===== config.mk =====
export PLATFORM = asap7
export DESIGN_NAME = lsu_gled_arbiter
export DESIGN_NICKNAME = d
export VERILOG_FILES = /design/src/rtl/lsu_gled_arbiter.sv
export SDC_FILE = /design/constraint.sdc
export NUM_CORES = 1
export LEC_CHECK = 0
export BUFFER_PORTS_ARGS = -buffer_cell BUFx3_ASAP7_75t_R
export CAP_MARGIN = 10
export CORE_AREA = 0.8 0.8 16 16.2
export CORNER = BC
export CTS_CLUSTER_DIAMETER = 8
export DETAILED_ROUTE_END_ITERATION = 10
export DIE_AREA = 0 0 16.8 17
export SYNTH_ARGS = -nofsm -noshare
export SYNTH_HDL_FRONTEND = slang
export SYNTH_SLANG_ARGS = --single-unit

===== constraint.sdc =====
# times in ps, capacitances in fF
create_clock -name clk_i -period 580 [get_ports clk_i]
set_input_delay 116 -clock clk_i [delete_from_list [all_inputs] [get_ports clk_i]]
set_output_delay 116 -clock clk_i [all_outputs]
set_load 5 [all_outputs]

===== src/rtl/lsu_gled_arbiter.sv =====
// Two-requester arbiter for the byte-wide LED/IO buffer: splits byte/half/word
// requests into single-byte beats and returns sign/zero-extended load data.
module lsu_gled_arbiter #(
    parameter int ADDR_W = 4
) (
    input  logic              clk_i,
    input  logic              rst_ni,
    input  logic              r0_valid_i,
    output logic              r0_ready_o,
    input  logic              r0_we_i,
    input  logic [2:0]        r0_mode_i,
    input  logic [ADDR_W-1:0] r0_addr_i,
    input  logic [31:0]       r0_wdata_i,
    output logic              r0_rvalid_o,
    output logic [31:0]       r0_rdata_o,
    input  logic              r1_valid_i,
    output logic              r1_ready_o,
    input  logic              r1_we_i,
    input  logic [2:0]        r1_mode_i,
    input  logic [ADDR_W-1:0] r1_addr_i,
    input  logic [31:0]       r1_wdata_i,
    output logic              r1_rvalid_o,
    output logic [31:0]       r1_rdata_o,
    output logic              mem_we_o,
    output logic [ADDR_W-1:0] mem_addr_o,
    output logic [7:0]        mem_wdata_o,
    input  logic [7:0]        mem_rdata_i,
    output logic              busy_o
);

    localparam logic [1:0] S_IDLE = 2'd0;
    localparam logic [1:0] S_BEAT = 2'd1;
    localparam logic [1:0] S_RESP = 2'd2;

    logic [1:0]        state_q, state_d;
    logic              last_q, last_d;
    logic              owner_q, owner_d;
    logic [1:0]        k_q, k_d;
    logic              we_q, we_d;
    logic [2:0]        mode_q, mode_d;
    logic [ADDR_W-1:0] addr_q, addr_d;
    logic [31:0]       wdata_q, wdata_d;
    logic [31:0]       res_q, res_d;

    logic idle, beat, resp, gnt0, gnt1, accept, sel1;
    logic [31:0] rdata_ext;

    // Index of the final beat: 0 for byte, 1 for half, 3 for word (incl. modes 3/6/7).
    function automatic logic [1:0] last_beat(input logic [2:0] mode);
        case (mode[1:0])
            2'd0:    return 2'd0;
            2'd1:    return 2'd1;
            default: return 2'd3;
        endcase
    endfunction

    function automatic logic [31:0] load_extend(input logic [2:0] mode, input logic [31:0] raw);
        logic signed [7:0]  b;
        logic signed [15:0] h;
        b = raw[7:0];
        h = raw[15:0];
        case (mode)
            3'd0:    return 32'(b);
            3'd1:    return 32'(h);
            3'd4:    return {24'd0, raw[7:0]};
            3'd5:    return {16'd0, raw[15:0]};
            default: return raw;
        endcase
    endfunction

    assign idle = (state_q == S_IDLE);
    assign beat = (state_q == S_BEAT);
    assign resp = (state_q == S_RESP);

    // last_q == 1 means r1 was served last, so r0 wins a tie.
    assign gnt0 = r0_valid_i && (!r1_valid_i || last_q);
    assign gnt1 = r1_valid_i && (!r0_valid_i || !last_q);

    assign r0_ready_o = rst_ni && idle && gnt0;
    assign r1_ready_o = rst_ni && idle && gnt1;
    assign accept     = r0_ready_o || r1_ready_o;
    assign sel1       = r1_ready_o;

    always_comb begin
        state_d = state_q;
        last_d  = last_q;
        owner_d = owner_q;
        k_d     = k_q;
        we_d    = we_q;
        mode_d  = mode_q;
        addr_d  = addr_q;
        wdata_d = wdata_q;
        res_d   = res_q;
        case (state_q)
            S_IDLE: begin
                if (accept) begin
                    state_d = S_BEAT;
                    owner_d = sel1;
                    last_d  = sel1;
                    k_d     = 2'd0;
                    we_d    = sel1 ? r1_we_i    : r0_we_i;
                    mode_d  = sel1 ? r1_mode_i  : r0_mode_i;
                    addr_d  = sel1 ? r1_addr_i  : r0_addr_i;
                    wdata_d = sel1 ? r1_wdata_i : r0_wdata_i;
                    res_d   = 32'd0;
                end
            end
            S_BEAT: begin
                if (!we_q) begin
                    res_d[{k_q, 3'b000} +: 8] = mem_rdata_i;
                end
                k_d = k_q + 2'd1;
                if (k_q == last_beat(mode_q)) begin
                    state_d = S_RESP;
                end
            end
            default: state_d = S_IDLE;
        endcase
    end

    always_ff @(posedge clk_i or negedge rst_ni) begin
        if (!rst_ni) begin
            state_q <= S_IDLE;
            last_q  <= 1'b1;
            owner_q <= 1'b0;
            k_q     <= 2'd0;
        end else begin
            state_q <= state_d;
            last_q  <= last_d;
            owner_q <= owner_d;
            k_q     <= k_d;
        end
    end

    // Request payload and load assembly; only observed while BEAT/RESP are active.
    always_ff @(posedge clk_i) begin
        we_q    <= we_d;
        mode_q  <= mode_d;
        addr_q  <= addr_d;
        wdata_q <= wdata_d;
        res_q   <= res_d;
    end

    assign busy_o      = !idle;
    assign mem_we_o    = beat && we_q;
    assign mem_addr_o  = beat ? (addr_q + ADDR_W'(k_q)) : '0;
    assign mem_wdata_o = (beat && we_q) ? wdata_q[{k_q, 3'b000} +: 8] : 8'd0;

    assign rdata_ext   = we_q ? 32'd0 : load_extend(mode_q, res_q);
    assign r0_rvalid_o = resp && !owner_q;
    assign r1_rvalid_o = resp && owner_q;
    assign r0_rdata_o  = r0_rvalid_o ? rdata_ext : 32'd0;
    assign r1_rdata_o  = r1_rvalid_o ? rdata_ext : 32'd0;

endmodule


# Yosys cells after proc, flatten, opt, wreduce, memory -nomap -nowiden
# Index checks and enable logic that the tools add are counted.
# totals
ff_bits	78
inputBits	92
out_inout_bits	82
# classes
n_addsub	3
eq_ne	10
n_shift	3
n_mux	21
reduce_logical	24
# ops
operator	count
$mux W32	6
$pmux W32 S4	1
$pmux W32 S2	1
$bwmux W32	1
$shift A8 B7 Y32 const A	1
$shiftx A32 B6 Y8	1
$shiftx A8 B7 Y32	1
$pmux W2 S2	3
$logic_and A1 B1 Y1	8
$mux W2	4
$mux W4	2
$mux W8	1
$neg A5 Y7	1
$eq A3 B3 Y1 const B	2
$reduce_and A2 Y1	3
$logic_not A1 Y1	5
$add A4 B2 Y4	1
$eq A2 B1 Y1 const B	2
$logic_not A2 Y1	2
$ne A2 B1 Y1 const B	2
$eq A3 B1 Y1 const B	1
$logic_not A3 Y1	1
$logic_or A1 B1 Y1	3
$mux W3	1
7 further kinds	7

# Longest topological paths before layout
# Gate-level depths: netlist (run 1).
# logic_depth
depth_word	7
ltp_mapped	7

# Least setup slack after synthesis (run 1)
# OpenSTA, ideal clock, no wires.
# synth_path
path_kind	input to output
startpoint	in rst_ni
endpoint	out r1_ready_o
arrival_time_ps	197.0
t_required_ps	464.0
setup_slack_ps	267.0
path_stages	4
path_buffers	2
path_cell_list	AND3x2 -> OA211x2 -> BUFx12f -> BUFx12f
# synth_between
elab_chain_len	2
# synth_rtl
element	line	source
start: declaration	7	input logic rst_ni,
$logic_and A1 B1 Y1 (2 in a row)	80	assign r1_ready_o = rst_ni && idle && gnt1;
end: declaration	17	output logic r1_ready_o,
# Every way passes these cells.

# Worst setup path in the final report (run 1)
# layout_path
startpoint	reg mode_q[1]
endpoint	out r0_rdata_o[24]
# layout_between
elab_chain_len	4
word_cells_on_any_way	7
classes_between	3 x eq/ne; 3 x mux; 1 x reduce/logical
# layout_rtl
element	line	source
start: declaration	40	logic [2:0] mode_q, mode_d;
start signal: assignment	138	mode_q <= mode_d;
$eq A3 B3 Y1 (tied with other cells)	62	case (mode)
$pmux W32 S4 (*)	62	
$mux W32 (*)	149	assign rdata_ext = we_q ? 32'd0 : load_extend(mode_q, res_q);
$mux W32 (*)	152	assign r0_rdata_o = r0_rvalid_o ? rdata_ext : 32'd0;
end: declaration	15	output logic [31:0] r0_rdata_o,
# Mark *: on every way between the ends. The rest lies on a longest branch, timed or not.

==> impl_metrics.yaml, run 1 <==
run_status:
  outcome: "finished clean"
cells_and_area:
  most-common-layout-cells: "176 x BUFx3, 101 x INVx1, 72 x DFFHQNx1"
  antenna_cells: 0
  final_common_cell: "BUFx3"
  drive_gt1_share_pct: 45.21
  fin_nets: 798
  fin_util_pct: 36.02
  area_growth_pct: 23.32
  fillCellCount: 1194
sta:
  fin_crit_ps: 415.7
  max_freq_mhz: 2405
  hold_viol: 0
  rsz0062_at_grt: "false"
  period_share_pct: 71.68
  final_max_slew_viol_count: 0
  tns_ps: 0
  clock_skew_ps: 2.729
  slew_headroom_pct: 36.12
  tightest_slew_ps: 204.4
  finalSetupViolations: 0
clock_tree:
  clock_path_buffers: 2
  cts-resized-gates: 0
  htree_levels: 3
  clk_latency_ps: 47
  cts_setup_buffers: 0
  cts.sinks: 78
  cts_root_buffer: "BUFx4"
  ctsHoldBuffers: 0
  clkSlewWorstSetupHoldPaths_ps: 18
  cts_tree: "built"
  cts_made_buffers: 9
pwr:
  ir_worst_vdd_mv: 3.216
  power_density_mw_per_mm2: 14330
  p_seq_share_pct: 38.7
  total_power_w: 0.001206
  switching_share_pct: 41.52
  clock_power_share_pct: 11.8
  power_frac_comb_pct: 49.5
  internal-power_w: 0.0007050
  p_leak_nw: 52.93
  power_switching_w: 0.0005006
die:
  core_area_sq_um: 233.5
  die_y_um: 17
  dieWidth_um: 16.80
  initial_core_util_pct: 29.21
  rows: 57
  fp.dieArea_sq_um: 285.6
  num_io_pins: 174
detailed_routing:
  wl_m4_um: 202
  wl_per_cell_um: 1.913
  viasPerCell: 6.147
  dr_wl_m3_um: 672
  drt_iter0_markers: 91
  firstDrtPassIters: 2
  wl_mm: 1.576
  drc: 0
  vias: 5065
  final_antenna_net_count: 0
  wl_m2_um: 653
yosys:
  synth_xor_area_share_pct: 0.2351
  ys_types: 27
  synth_compound_area_share_pct: 31.95
  synth-simple-area-share_pct: 19.58
  avgSynthCellArea_sq_um: 0.1229
  ys_ff_latch: 78
  synth.yosys.seq_area_share_pct: 34.11
  synth_comb_area_leader: "compound AO/OA/AOI/OAI gates"
  netlist_area_sq_um: 68.22
  synth_cells: 555
  synthAdderAreaFrac_pct: 0.2992
  yosysWarningCount: 1
hold_path:
  min_from: "wdata_q[30]"
  hp-class: "reg2reg"
grt:
  grtUsageTotal_pct: 6.772
  grt_remaining_overflow: 0
  grt_max_degree: 83
  grt_pass1_wl_mm: 2.434
  first_global_vias: 4774
placement:
  place_congestion: 0.5396
  hpwl_mm: 1.216
  io_buffers: 173
flow_run:
  maxCapViolCount: 0
worst_setup_path:
  crit_type: "reg2out"
  r2r-start: "state_q[1]"
  path_cells: "NAND2x1 -> AO211x2 -> OAI21x1 -> AND2x2 -> BUFx3"
  slowest_delay_ps: 98
  crit_required_ps: 464
  cp-start-kind: "flop"
  worstPathArrival_ps: 300
  path_max_fanout: 22
  crit_path_top_delay_cell: "DFFHQNx1"
  cp-startpoint: "mode_q[1]"
  endpoint_kind: "output port"
[power groups by stage]
stage / Clock (W) / Sequential, W / Combinational (W)
after floorplan: 0 / 0.000445 / 0.000534
after detailed placement: 0 / 0.000478 / 0.000602
final: 0.000142 / 0.000467 / 0.000597
after CTS: 0.000144 / 0.000469 / 0.000603
after global routing: 0.000151 / 0.000476 / 0.000632
after global placement: 0 / 0.000478 / 0.000600
[logic make-up after synthesis]
family / Yosys count
AOI/OAI and AO/OA: 178
xor gates and xnor gates: 1
and+or+nand+nor: 152
other: 1
buffers and inverters: 144
DFF: 78
adders and majority gates: 1
[state kept, by name, summed over array words and instances, names as in the netlist]
| register | flops |
|---|---|
| addr_q | 4 |
| k_q | 2 |
| last_q | 1 |
| mode_q | 3 |
| owner_q | 1 |
| res_q | 32 |
| state_q | 2 |
| wdata_q | 32 |
| we_q | 1 |
[final timing paths]
kind | to | slack [ps] | depth (start not counted)
setup reg to reg | wdata_q[19] | 303 | 5
setup / recovery | r0_rdata_o[24] | 164 | 5
hold reg to reg | wdata_q[30] | 35 | 1
hold / removal | wdata_q[30] | 35 | 1
min in group asynchronous | owner_q | 60 | 1
max in group asynchronous | last_q | 500 | 1
[layer usage]
layer	GRT usage (%)	part of all wire, %	up-vias
M1	-	-	2153
M6	0	0	0
M4	3.903	13	56
M7	0	0	-
M5	2.136	3.0	0
M3	12.00	43	290
M2	15.45	41	2566
[area by class of cell]
cell class	count	area [sq um]	share of cell area, %
Sequential cell	78	23.27	27.66
Tap cell	114	3.324	3.951
Clock buffer	14	1.648	1.958
Multi-Input combinational cell	332	35.52	42.22
Inverter	101	4.418	5.251
Timing Repair Buffer	177	15.54	18.47
Tie cell	6	0.2624	0.3120
Clock inverter	2	0.1458	0.1733
[through the flow]
stage                     hold slack [ps]  area (sq um)  worst slack (ps)  instances
after global routing                36.22         84.13             152.0        824
final                               35.22         84.13             164.3        824
after CTS                           35.42         84.13             165.5        824
after floorplan                     34.30         68.44             267.0        560
after detailed placement            35.23         82.33             209.6        808
after global placement              35.02         82.33             212.3        808
[cells in the mapped netlist]
cell type	number	area share [%]
BUFx3	8	1.0
OAI21x1	33	5.6
BUFx12f	6	2.3
AND3x1	29	3.7
XOR2x2	1	0.24
AND3x2	1	0.15
NAND2x1	20	2.6
AND4x1	1	0.15
AOI21x1	40	6.8
AO211x2	1	0.34
OA21x2	13	1.9
OR3x1	2	0.26
TIEHIx1	1	0.064
NOR2x1	2	0.26
OR4x1	2	0.30
DFFASRHQNx1	6	3.3
DFFHQNx1	72	31
OR2x2	42	5.4
FAx1	1	0.30
AO32x1	32	5.5
OA211x2	17	2.9
INVx1	101	6.5
BUFx6f	8	1.7
BUFx2	21	2.2
AOI22x1	40	8.5
AND2x2	53	6.8
AO21x1	2	0.26
[worst max-delay path: cells and delay by family, from the launching register on]
family                 cells  cell delay [ps]
buffers and inverters      1               16
flip-flops                 1               98
AO/OA/AOI/OAI              2               74
AND/OR/NAND/NOR            2               54
Note: power is estimated with default switching activity, not from simulation.
==> run 2: changes to the inputs <==
==> constraint.sdc (replaced) <==
# times in ps, capacitances in fF
create_clock -name clk_i -period 330 [get_ports clk_i]
set_input_delay 66 -clock clk_i [delete_from_list [all_inputs] [get_ports clk_i]]
set_output_delay 66 -clock clk_i [all_outputs]
set_load 5 [all_outputs]
==> run 2 against run 1 <==
Net effect:
- count of clock-buffer cells in the layout is 3 lower
- combinational power is 86% higher
- final cell count is 1.1% higher
- largest power group unchanged
- critical endpoint is now mem_wdata_o[1]
- critical path type unchanged
- global-route usage increased by 0.21 points
- critical path depth did not move
==> impl_metrics.yaml, run 2 (synthesis gave the netlist of run 1 again) <==
run_status:
  outcome: "finished clean"
die:
  fp.dieArea_sq_um: 285.6
  initial_core_util_pct: 29.21
  dieWidth_um: 16.80
  die_y_um: 17
  rows: 57
  num_io_pins: 174
  core_area_sq_um: 233.5
cells_and_area:
  final_common_cell: "BUFx3"
  fin_util_pct: 36.50
  reg_top3: "res_q: 32 flops, wdata_q: 32 flops, addr_q: 4 flops"
  final_cells: 833
  most-common-layout-cells: "184 x BUFx3, 101 x INVx1, 72 x DFFHQNx1"
  fin_nets: 807
  drive_gt1_share_pct: 45.90
  area_growth_pct: 24.94
  fin_area_sq_um: 85.23
  antenna_cells: 0
clock_tree:
  htree_levels: 3
  cts-resized-gates: 0
  clock_path_buffers: 2
  cts_setup_buffers: 0
  clkSlewWorstSetupHoldPaths_ps: 21
  cts.sinks: 78
  ctsHoldBuffers: 0
  cts_made_buffers: 9
  cts_root_buffer: "BUFx4"
  clk_latency_ps: 48
  cts_tree: "built"
placement:
  hpwl_mm: 1.299
  io_buffers: 173
  post-place-cells: 817
  place_area_sq_um: 83.18
  place_congestion: 0.5520
sta:
  period_share_pct: 95.98
  rsz0062_at_grt: "false"
  fin_crit_ps: 316.7
  max_freq_mhz: 3157
  hold_ws_ps: 9.281
  final_max_slew_viol_count: 0
  tns_ps: 0
  clock_skew_ps: 3.091
  tightest_slew_ps: 131.4
  slew_headroom_pct: 58.93
  hold_viol: 0
  finalSetupViolations: 0
worst_setup_path:
  worstPathArrival_ps: 251
  r2r_end: "wdata_q[3]"
  cp-start-kind: "flop"
  crit_type: "reg2out"
  reg2reg_setup_slack_ps: 94
  r2r_cells: 6
  path_max_fanout: 9
  endpoint_kind: "output port"
  crit_required_ps: 264
  cp-startpoint: "state_q[0]"
  crit_path_end: "mem_wdata_o[1]"
  r2r-start: "state_q[1]"
grt:
  grt_remaining_overflow: 0
  grtUsageTotal_pct: 6.983
  first_global_vias: 4777
  grt_max_degree: 51
  grt_pass1_wl_mm: 2.501
detailed_routing:
  vias: 5283
  final_antenna_net_count: 0
  drc: 0
  wl_per_cell_um: 1.960
  firstDrtPassIters: 4
  drt_iter0_markers: 90
  wl_mm: 1.633
  viasPerCell: 6.342
flow_run:
  maxCapViolCount: 0
hold_path:
  hp-class: "in2async"
pwr:
  p_leak_nw: 53.89
  power_density_mw_per_mm2: 25270
  ir_worst_vdd_mv: 5.255
run 2: changes by cell type in the layout (fill, tap and decap cells not counted), sizes merged:
cell	change
INV	+2
CKINVDC	+1
BUF	+6
run 2: worst max-delay path: stages (launching register included):
cell and delay [ps]:
DFFASRHQNx1 57, INVx1 27, NAND2x1 40, NOR2x1 36, OA21x2 23, BUFx3 16
run 2: worst min path at each step:
| stage | from | cells after the start | slack [ps] | to |
|---|---|---|---|---|
| after floorplan | wdata_q[16] | 1 | 34 | wdata_q[16] |
| after global placement | wdata_q[18] | 1 | 35 | wdata_q[18] |
| after detailed placement | wdata_q[17] | 1 | 35 | wdata_q[17] |
| after CTS | rst_ni | 1 | 8 | state_q[0] |
| after global routing | rst_ni | 1 | 5 | state_q[0] |
| final | rst_ni | 1 | 9 | state_q[0] |
run 2: metrics by stage:
stage | setup slack [ps] | total power, W
floorplan | 83.64 | 0.001720
global placement | 73.01 | 0.001913
detailed placement | 69.82 | 0.001914
CTS | 13.13 | 0.002166
global route | 1.635 | 0.002234
finish | 13.26 | 0.002154
run 2: cell type report:
cell class / count / area (sq um)
Fill cell: 1209 / 148.3
Multi-Input combinational cell: 332 / 35.52
Sequential cell: 78 / 23.27
Timing Repair Buffer: 186 / 16.39
Inverter: 101 / 4.418
Tap cell: 114 / 3.324
Clock buffer: 11 / 1.385
Clock inverter: 5 / 0.6707
Tie cell: 6 / 0.2624
run 2: layer usage:
layer  GRT usage [%]  routed length [um]  vias up
M2             16.37                 681     2722
M7                 0                   0        -
M5             1.818                  41        0
M1                 -                   -     2171
M3             12.11                 684      330
M4             4.248                 225       60
M6                 0                   0        0
run 2: report_power, final:
part | total, W | switching, W | leakage (nW) | internal, W
logic | 0.00111 | 0.000626 | 40.7 | 0.000485
registers | 0.000784 | 0.000144 | 11.7 | 0.000639
clock network | 0.000260 | 0.000143 | 1.50 | 0.000117
total | 0.00215 | 0.000913 | 53.9 | 0.00124
